$ cat src/rtl/fifo_param.sv
// Parameterised single-clock FIFO with status flags, sticky error and selectable read mode.
// FWFT=0 registers the head word on a read; FWFT=1 presents the head word combinationally.
module fifo_param #(
  parameter int MEM_SIZE  = 8,
  parameter int WORD_SIZE = 6,
  parameter int PTR_L     = 3,
  parameter int FWFT      = 0
) (
  input  logic                 clk,
  input  logic                 reset,
  input  logic                 fifo_wr,
  input  logic                 fifo_rd,
  input  logic [WORD_SIZE-1:0] fifo_data_in,
  input  logic [PTR_L:0]       full_threshold,
  input  logic [PTR_L:0]       empty_threshold,
  input  logic                 err_clear,
  output logic [WORD_SIZE-1:0] fifo_data_out,
  output logic                 fifo_valid,
  output logic [PTR_L:0]       fifo_count,
  output logic                 fifo_full,
  output logic                 fifo_empty,
  output logic                 almost_full,
  output logic                 almost_empty,
  output logic                 overflow,
  output logic                 underflow,
  output logic                 error
);

  localparam logic [PTR_L:0] DEPTH = (PTR_L+1)'(MEM_SIZE);

  logic [WORD_SIZE-1:0] mem_q [MEM_SIZE];
  logic [PTR_L-1:0]     wr_ptr_q, wr_ptr_d;
  logic [PTR_L-1:0]     rd_ptr_q, rd_ptr_d;
  logic [PTR_L:0]       count_q, count_d;
  logic                 ovf_q, ovf_d;
  logic                 udf_q, udf_d;
  logic                 err_q, err_d;
  logic                 rd_acc, wr_acc;

  // A write into a full FIFO is still accepted when a read frees a slot in the same cycle.
  assign rd_acc = fifo_rd && (count_q != '0);
  assign wr_acc = fifo_wr && ((count_q != DEPTH) || rd_acc);

  always_comb begin
    wr_ptr_d = wr_ptr_q;
    rd_ptr_d = rd_ptr_q;
    count_d  = count_q;
    if (wr_acc) wr_ptr_d = wr_ptr_q + 1'b1;
    if (rd_acc) rd_ptr_d = rd_ptr_q + 1'b1;
    case ({wr_acc, rd_acc})
      2'b10:   count_d = count_q + 1'b1;
      2'b01:   count_d = count_q - 1'b1;
      default: count_d = count_q;
    endcase
    ovf_d = fifo_wr && !wr_acc;
    udf_d = fifo_rd && (count_q == '0);
    // A new violation outranks a same-cycle clear.
    if (ovf_d || udf_d)  err_d = 1'b1;
    else if (err_clear)  err_d = 1'b0;
    else                 err_d = err_q;
  end

  always_ff @(posedge clk) begin
    if (reset) begin
      wr_ptr_q <= '0;
      rd_ptr_q <= '0;
      count_q  <= '0;
      ovf_q    <= 1'b0;
      udf_q    <= 1'b0;
      err_q    <= 1'b0;
    end else begin
      wr_ptr_q <= wr_ptr_d;
      rd_ptr_q <= rd_ptr_d;
      count_q  <= count_d;
      ovf_q    <= ovf_d;
      udf_q    <= udf_d;
      err_q    <= err_d;
    end
  end

  always_ff @(posedge clk) begin
    if (!reset && wr_acc) mem_q[wr_ptr_q] <= fifo_data_in;
  end

  generate
    if (FWFT != 0) begin : g_fwft
      assign fifo_data_out = (count_q != '0) ? mem_q[rd_ptr_q] : '0;
      assign fifo_valid    = (count_q != '0);
    end else begin : g_reg
      logic [WORD_SIZE-1:0] dout_q, dout_d;
      logic                 vld_q;

      always_comb begin
        dout_d = dout_q;
        if (rd_acc) dout_d = mem_q[rd_ptr_q];
      end

      always_ff @(posedge clk) begin
        if (reset) begin
          dout_q <= '0;
          vld_q  <= 1'b0;
        end else begin
          dout_q <= dout_d;
          vld_q  <= rd_acc;
        end
      end

      assign fifo_data_out = dout_q;
      assign fifo_valid    = vld_q;
    end
  endgenerate

  assign fifo_count   = count_q;
  assign fifo_full    = (count_q == DEPTH);
  assign fifo_empty   = (count_q == '0);
  assign almost_full  = (full_threshold != '0) && (count_q >= full_threshold);
  assign almost_empty = (count_q <= empty_threshold);
  assign overflow     = ovf_q;
  assign underflow    = udf_q;
  assign error        = err_q;

endmodule
$ cat config.mk
export PLATFORM = asap7
export DESIGN_NAME = fifo_param
export DESIGN_NICKNAME = d
export VERILOG_FILES = /design/src/rtl/fifo_param.sv
export SDC_FILE = /design/constraint.sdc
export NUM_CORES = 1
export LEC_CHECK = 0
export BUFFER_PORTS_ARGS = -buffer_cell BUFx2_ASAP7_75t_R
export CORE_MARGIN = 2
export CORE_UTILIZATION = 50
export CORNER = BC
export DETAILED_ROUTE_END_ITERATION = 12
export GPL_ROUTABILITY_DRIVEN = 0
export PLACE_DENSITY = 0.71
export REMOVE_ABC_BUFFERS = 1
export SYNTH_ARGS = -nofsm -noshare
export SYNTH_HDL_FRONTEND = slang
export SYNTH_SLANG_ARGS = --single-unit
$ cat constraint.sdc
# times in ps, capacitances in fF
create_clock -name clk -period 560 [get_ports clk]
set_input_delay 112 -clock clk [delete_from_list [all_inputs] [get_ports clk]]
set_output_delay 112 -clock clk [all_outputs]
set_load 0.5 [all_outputs]
==> qor.yml, run 1 <==
instances_no_fill: 512
cts_tree: "built"
p_comb_share_pct: 34.3
drc_errors: 0
grt_pass1_wl_mm: 1.566
syn_area_per_cell_sq_um: 0.1184
root_buffer: "BUFx2"
critical_path.startpoint_type: "primary input"
postSynth.asyncResetShare_pct: 0
worstMarginPinSlew_ps: 174.7
drt_first_pass_iters: 4
synth-main-ff-cell: "DFFHQNx1"
timing.max_cap.violations: 0
htree_levels: 3
die_area_sq_um: 194.2
die_y_um: 13.94
stdcell_area_sq_um: 52.98
fin_skew_ps: 4.579
ys_types: 30
nets: 455
crit_type: "in2out"
drt-wirelength-per-cell_um: 1.914
wl_m2_um: 421
slowest_delay_ps: 20
antenna_cells: 0
core_area_sq_um: 96.05
ys_seq_elements: 68
drt_iter0_drc: 67
clock_power_share_pct: 19.9
place_hpwl_um: 684.1
grt_max_degree: 62
yosys_warnings: 1
port-buffer-count: 36
synth_top_area_share_pct: 40.17
yosysTopAreaCell: "DFFHQNx1"
cts_hold_buf: 0
p_sw_share_pct: 32.45
drt-total-wl_um: 980
syn2layout_area_growth_pct: 7.324
ios: 37
multi_input_area_sq_um: 23.74
m2_usage_pct: 15.45
wl_m3_um: 432
setup_tns_ps: 0
clk_pin_slew_worst_paths_ps: 23
numCtsBuffers: 9
p_seq_share_pct: 45.8
yosysSeqAreaShare_pct: 40.17
ir_drop_uv: 3782
clock_tree.buffer_depth: 2
setup_viol: 0
rows: 36
vias_per_cell: 6.852
synthesis.area_sq_um: 49.37
start_util_pct: 51.40
cp.arrival_ps: 211
p_per_area_mw_per_mm2: 10730
rsz0062_at_grt: "false"
power.internal_w: 0.0003841
slowest_stage: "MAJx2"
cp_max_fo: 1
grt_usage_pct: 6.150
die_w_um: 13.94
crit_chain: "BUFx2 > OR2x2 > MAJx2 > MAJx2 > MAJx2 > BUFx2"
cts_setup_buffers: 0
fmax_ghz: 3.098
num_vias: 3508
cp-end-kind: "primary output"
hold_class: "reg2reg"
postSynthCellCount: 417
ant_nets: 0
gr-usage-m3_pct: 10.91
clkLatencyLatePin_ps: 46
place_area_sq_um: 51.57
wl_m4_um: 105
top_usage_layer: "M2"
globalRoutem4Util_pct: 2.132
cts_resized: 0
n_fill_cell: 528
overflow: 0
maxSlewHeadroom_pct: 45.41
clock-sinks: 68
path_common_cell: "MAJx2"
critPathRequiredTime_ps: 448
period_share_pct: 57.65
slew_violations: 0
regArea_sq_um: 19.83
leakage_nw: 33.09
drive_above_1_share_pct: 22.95
status: "finished clean"
synth_area_leaders: "DFFHQNx1 40%, AND3x1 9.9%, AO21x1 9.7%"
hold_viol: 0
netSwitchingPower_w: 0.0001845
place_inst: 496
period_minus_slack_ps: 322.8
grt_pass1_vias: 3147
through the flow:
| step | total power [W] | setup WS, ps | hold WS, ps | utilization (%) |
|---|---|---|---|---|
| 2_1_floorplan | 0.0004303 | 263.7 | 43.36 | - |
| 3_3_place_gp | 0.0004616 | 237.0 | 44.27 | 53.69 |
| 3_5_place_dp | 0.0004631 | 237.0 | 44.28 | 53.69 |
| 4_1_cts | 0.0005706 | 236.8 | 45.02 | 55.16 |
| 5_1_grt | 0.0005884 | 235.7 | 46.86 | 55.16 |
| 6_report | 0.0005687 | 237.2 | 45.04 | 55.16 |
cell families (layout without fill, tap and decap cells):
kind of cell	after synthesis	after routing	synth area share, %
AND/OR/NAND/NOR	139	139	25.22
AO/OA/AOI/OAI	98	98	20.14
flip-flops	68	68	40.17
buffers and inverters	103	126	11.75
XOR/XNOR	3	3	0.9746
adder cells (fa/ha/maj)	6	6	1.742
flip-flops by register name, summed over array words and instances, names as in the netlist:
signal         cells
mem_q             48
fifo_count         4
rd_ptr_q           3
fifo_valid         1
fifo_data_out      6
overflow           1
wr_ptr_q           3
error              1
underflow          1
worst max-delay path: cells and delay by family:
kind	cells	cell delay, ps
fa+ha+maj	3	59
buf+inv	2	24
simple gates	1	16
placed cells by master, fill, tap and decap left out, drive strengths merged, types with 5 or more instances in the layout:
cell type and instances:
NOR2 11, NAND2 37, OA211 27, AND3 56
DFFHQN 68, AO21 55, OR3 15, AND4 7
BUF 50, INV 76, AND2 5, MAJ 5
AO32 7
cells in the mapped netlist, types with 2 or more instances:
cell,instances
AND2x2,5
AND3x1,56
AND4x1,7
AO21x1,55
AO32x1,7
AOI21x1,3
BUFx2,23
BUFx6f,5
DFFHQNx1,68
INVx1,73
MAJx2,5
NAND2x1,37
NOR2x1,10
OA211x2,27
OA21x2,2
OR2x2,4
OR3x1,15
OR4x1,2
XOR2x2,2
layer usage:
| layer | part of all wire [%] | up-vias |
|---|---|---|
| M4 | 11 | 20 |
| M3 | 44 | 206 |
| M5 | 2.1 | 0 |
| M2 | 43 | 1857 |
| M6 | 0 | 0 |
| M1 | - | 1425 |
| M7 | 0 | - |
power by group through the flow:
stage | sequential, W | clock [W] | combinational (W)
floorplan | 0.000282 | 0 | 0.000149
finish | 0.000260 | 0.000113 | 0.000195
global placement | 0.000268 | 0 | 0.000194
global route | 0.000263 | 0.000120 | 0.000206
detailed placement | 0.000268 | 0 | 0.000195
CTS | 0.000260 | 0.000114 | 0.000196
final timing paths:
kind                                          from      endpoint  slack, ps  cells past startpoint
worst min-delay path                   mem_q[1][5]   mem_q[1][5]         45                      2
worst max-delay path            empty_threshold[0]  almost_empty        237                      6
worst min register to register         mem_q[1][5]   mem_q[1][5]         45                      2
worst max register to register       fifo_count[0]   mem_q[1][3]        313                      4
final cells by class:
cell class,instances,area share [%]
clock buffer,13,2.256
inverter,73,6.026
timing repair buffer,37,5.118
multi-input combinational,246,44.80
sequential,68,37.42
clock inverter,3,0.4128
tap,72,3.963
(Power assumes the default switching activity.)
==> run 2: changes to the inputs <==
Settings changed: ABC_AREA set to 1, PLACE_DENSITY 0.71 to 0.73.
Clock period 560 ps to 260 ps, I/O delays scaled along.
==> run 2 against run 1 <==
  * Critical path depth unchanged
  * Critical endpoint unchanged
  * Highest routed layer unchanged
  * Largest cell class unchanged
  * First-iteration DRC count down 3.0%
  * Worst hold slack worse by 24 ps
  * Clock-buffer cell count unchanged
==> qor.yml, run 2 <==
cts_setup_buffers: 0
overflow: 0
clock-sinks: 68
largest_reg_flops: 48
hold_viol: 0
synthesis.area_sq_um: 59.55
wl_m3_um: 499
yosysSeqAreaShare_pct: 33.30
yosys_warnings: 1
fin_skew_ps: 2.719
cp_max_fo: 5
htree_levels: 3
wl_m4_um: 83
leakage_nw: 38.50
syn_area_per_cell_sq_um: 0.1241
die_area_sq_um: 222.4
clock_tree.buffer_depth: 2
postSynthCellCount: 480
drt-total-wl_mm: 1.033
core_area_sq_um: 114.3
grt_usage_pct: 5.695
mostFrequentLayoutCells: "72 x INVx1, 72 x AOI21x1, 70 x NOR2x1"
rsz0062_at_grt: "false"
maxSlewHeadroom_pct: 73.02
drive_above_1_share_pct: 26.12
numCtsBuffers: 9
nets: 530
cp-end-kind: "primary output"
clk_pin_slew_worst_paths_ps: 17
root_buffer: "BUFx4"
grt_max_degree: 29
period_share_pct: 94.41
drc_errors: 0
synth_most_common_cell: "INVx1"
ir_drop_uv: 11780
critPathRequiredTime_ps: 208
synthAdderAreaFrac_pct: 0.7835
postSynth.asyncResetShare_pct: 0
cts_hold_buf: 0
synth-main-ff-cell: "DFFHQNx1"
critical_path.startpoint_type: "register"
drt-wirelength-per-cell_um: 1.748
rows: 39
ys_types: 28
grt_pass1_vias: 3479
synth_top_area_share_pct: 33.30
synthTopCellsByCount: "73 x INVx1, 72 x AOI21x1, 70 x NOR2x1"
synth_compound_area_share_pct: 24.19
ios: 37
die_y_um: 14.91
timing.max_cap.violations: 0
port-buffer-count: 36
place_hpwl_um: 788.4
place_ws_ps: 23.43
synth_area_leaders: "DFFHQNx1 33%, AOI21x1 14%, NOR2x1 10%"
status: "finished clean"
n_fill_cell: 629
drt_first_pass_iters: 4
grt_pass1_wl_mm: 1.689
cts_tree: "built"
worstMarginPinSlew_ps: 86.34
clkLatencyLatePin_ps: 46
yosysTopAreaCell: "DFFHQNx1"
fmax_ghz: 4.074
num_vias: 3651
wl_m2_um: 440
die_w_um: 14.91
stdcell_area_sq_um: 64.60
hold_class: "in2reg"
synth_comb_area_leader: "simple AND/OR/NAND/NOR gates"
vias_per_cell: 6.178
period_minus_slack_ps: 245.5
ys_seq_elements: 68
antenna_cells: 0
p_per_area_mw_per_mm2: 25360
fin_ws_ps: 14.52
cts_resized: 0
cp.arrival_ps: 193
start_util_pct: 52.10
synth_simple_gate_area_share_pct: 29.73
largest-register: "mem_q"
syn2layout_area_growth_pct: 8.496
synth_xor_area_share_pct: 0.8080
setup_viol: 0
ant_nets: 0
drt_iter0_drc: 65
slew_violations: 0
crit_type: "reg2out"
place_area_sq_um: 62.26
-- run 2: cell types whose count changed in the layout (fill, tap and decap cells not counted), sizes merged, moves of 4 or more --
cell   change
AND3      -51
AND4       -7
AO21      -14
AO32       -7
AOI21     +69
BUF       +11
NAND2      +8
NOR2     +100
OA21       +4
OA211     -25
OAI21     +10
OR2        -4
OR3       -14
-- run 2: layout make-up --
cell class                      instances  area [sq um]  area share, %
Timing Repair Buffer                   48         3.732          5.777
Multi-Input combinational cell        308         33.05          51.16
Clock buffer                           13         2.260          3.498
Sequential cell                        68         19.83          30.69
Clock inverter                          1       0.07290         0.1128
Tap cell                               78         2.274          3.521
Inverter                               75         3.383          5.236
-- run 2: final timing paths --
check | startpoint | endpoint | slack (ps) | cells after the start
max reg2reg | fifo_count[3] | mem_q[2][3] | 26 | 9
max | fifo_count[1] | almost_empty | 15 | 6
min reg2reg | wr_ptr_q[2] | wr_ptr_q[2] | 45 | 1
min | fifo_rd | underflow | 21 | 2
-- run 2: cell families after synthesis --
group,count (synthesis)
simple gates,168
compound gates,134
buf+inv,104
flops,68
xor+xnor,3
fa+ha+maj,3
-- run 2: layer usage --
metal	part of all wire (%)	track usage [%]	up-vias
M7	0	0	-
M6	0	0	0
M5	0.97	0.9952	0
M4	8.0	1.704	13
M3	48	11.27	156
M2	43	13.61	1936
M1	-	-	1546
-- run 2: worst max-delay path, cell delays in order, from the launching register on --
cell and delay, ps:
DFFHQNx1 51, INVx2 20, MAJx2 23, MAJx2 17
NOR2x1 7, AO21x1 16, BUFx2 13
-- run 2: report_power, final --
group          total (W)  internal [W]  switching, W
registers       0.000605      0.000553     0.0000523
clock network   0.000384      0.000238      0.000145
logic           0.000650      0.000280      0.000370
total            0.00164       0.00107      0.000568
-- run 2: stage by stage --
| step | instances | setup TNS (ps) | total power [W] | utilization, % | hold WS [ps] |
|---|---|---|---|---|---|
| floorplan | 451 | -1458 | 0.001155 | - | 42.05 |
| global placement | 577 | 0 | 0.001270 | 54.47 | 43.70 |
| detailed placement | 577 | 0 | 0.001276 | 54.47 | 44.09 |
| CTS | 591 | 0 | 0.001647 | 56.51 | 21.05 |
| global route | 591 | 0 | 0.001691 | 56.53 | 19.72 |
| finish | 591 | 0 | 0.001638 | 56.53 | 21.21 |
==> run 3: changes to the inputs <==
Clock period 260 ps to 210 ps, I/O delays scaled along.
==> run 3 against run 2 <==
  * The run now ends with setup timing unresolved
  * Register-to-register slack got worse by 25 ps
  * Clock power is 3% lower
  * Clock skew increased by 0.15 ps
  * Critical path type unchanged
  * Critical endpoint is now almost_full
==> qor.yml, run 3 (synthesized netlist as in run 2, its figures left out) <==
cp.arrival_ps: 178
r2r_cells: 9
crit_chain: "BUFx6f > OA211x2 > AO221x1 > AOI21x1 > BUFx3"
drt_first_pass_iters: 3
grt_max_degree: 29
start_util_pct: 52.10
setup_viol: 2
grt_pass1_wl_mm: 1.745
hold_viol: 0
syn2layout_area_growth_pct: 15.72
ir_drop_uv: 14040
nets: 570
slowest_stage: "DFFHQNx2"
layout_commonest_cell: "AOI21x1"
wl_m2_um: 475
drt-wirelength-per-cell_um: 1.764
drive_above_1_share_pct: 33.03
numCtsBuffers: 9
die_area_sq_um: 222.4
fmax_ghz: 4.551
ios: 37
path_buf_inv: 2
worstMarginPinSlew_ps: 78.88
vias_per_cell: 6.174
die_y_um: 14.91
cp_max_fo: 3
drt_iter0_drc: 71
status: "finished, violations left"
violations: "setup timing"
r2r_slack_ps: 0.8
maxSlewHeadroom_pct: 75.35
clk_pin_slew_worst_paths_ps: 17
grt_pass1_vias: 3588
holdPathStages: 2
ant_nets: 0
cp-end-kind: "primary output"
place_hpwl_um: 832.4
period_share_pct: 104.6
die_w_um: 14.91
rsz0062_at_grt: "true"
fin_skew_ps: 2.865
rows: 39
worst_r2r_endpoint: "fifo_count[2]"
timing.max_cap.violations: 0
core_area_sq_um: 114.3
largest_reg_flops: 48
wl_m3_um: 542
clock-sinks: 68
cts_tree: "built"
htree_levels: 3
crit_type: "reg2out"
root_buffer: "BUFx4"
slowest_delay_ps: 48
largest-register: "mem_q"
finish.utilization_pct: 60.29
antenna_cells: 0
clkLatencyLatePin_ps: 46
critPathRequiredTime_ps: 168
mostFrequentLayoutCells: "72 x AOI21x1, 71 x INVx1, 68 x NOR2x1"
grt_usage_pct: 5.893
r2r_start: "fifo_count[0]"
overflow: 0
p_per_area_mw_per_mm2: 29750
leakage_nw: 42.97
cp_top_family: "compound AO/OA/AOI/OAI gates"
wl_m4_um: 84
worst_hold_slack_ps: 11.13
fin_ws_ps: -9.728
clock_tree.buffer_depth: 2
hold_class: "in2reg"
cts_hold_buf: 0
critical_path.startpoint_type: "register"
num_vias: 3902
hold_end: "underflow"
slew_violations: 0
hp-start: "fifo_rd"
port-buffer-count: 36
period_minus_slack_ps: 219.7
drc_errors: 0
drt-total-wl_mm: 1.115
run 3: cell count changes in the layout (fill, tap and decap cells not counted), sizes merged:
cell	delta
BUF	+42
INV	-1
run 3: how the worst max path moves through the flow:
stage | slack, ps | from | depth (start not counted) | end
floorplan | -80 | fifo_count[3] | 8 | mem_q[0][0]
global placement | 0.5 | fifo_count[3] | 9 | mem_q[4][0]
detailed placement | -7 | fifo_count[3] | 9 | mem_q[2][5]
CTS | -11 | fifo_count[1] | 5 | almost_full
global route | -16 | fifo_count[1] | 5 | almost_full
finish | -10 | fifo_count[1] | 5 | almost_full
run 3: layout make-up:
class                   count  area (sq um)
clock buffers              15         1.764
inverters                  75         3.412
flip-flops and latches     68         19.86
repair buffers             88         8.238
multi-input cells         308         33.36
well taps                  78         2.274
fillers                   615         45.39
run 3: through the flow:
step           instance area (sq um)  std cells  worst slack (ps)  power [W]  TNS (ps)
2_1_floorplan                  56.25        451            -79.81   0.001430     -4278
3_3_place_gp                   64.04        592            0.4552   0.001607         0
3_5_place_dp                   64.04        592            -6.774   0.001617    -98.21
4_1_cts                        66.40        612            -10.54   0.002004    -16.26
5_1_grt                        68.91        632            -15.75   0.002112    -39.33
6_report                       68.91        632            -9.728   0.002050    -14.31
run 3: repair_timing:
item                                    4_1_cts  5_1_grt
gates resized for setup                       8       10
setup buffers                                 6       18
endpoints found under the setup margin       17       43
pin swaps                                     6       12
cloned                                        0        2
run 3: routing by layer:
| layer | up-vias | part of all wire [%] | global-route usage [%] |
|---|---|---|---|
| M1 | 1627 | - | - |
| M2 | 2115 | 43 | 14.05 |
| M3 | 144 | 49 | 11.55 |
| M4 | 16 | 7.5 | 1.652 |
| M5 | 0 | 1.1 | 1.315 |
| M6 | 0 | 0 | 0 |
| M7 | - | 0 | 0 |
run 3: power by group:
group          total [W]  internal (W)  switching [W]  leakage (nW)
logic           0.000935      0.000437       0.000498          30.7
registers       0.000742      0.000686      0.0000566          10.9
clock network   0.000372      0.000201       0.000171          1.40
total            0.00205       0.00132       0.000726          43.0
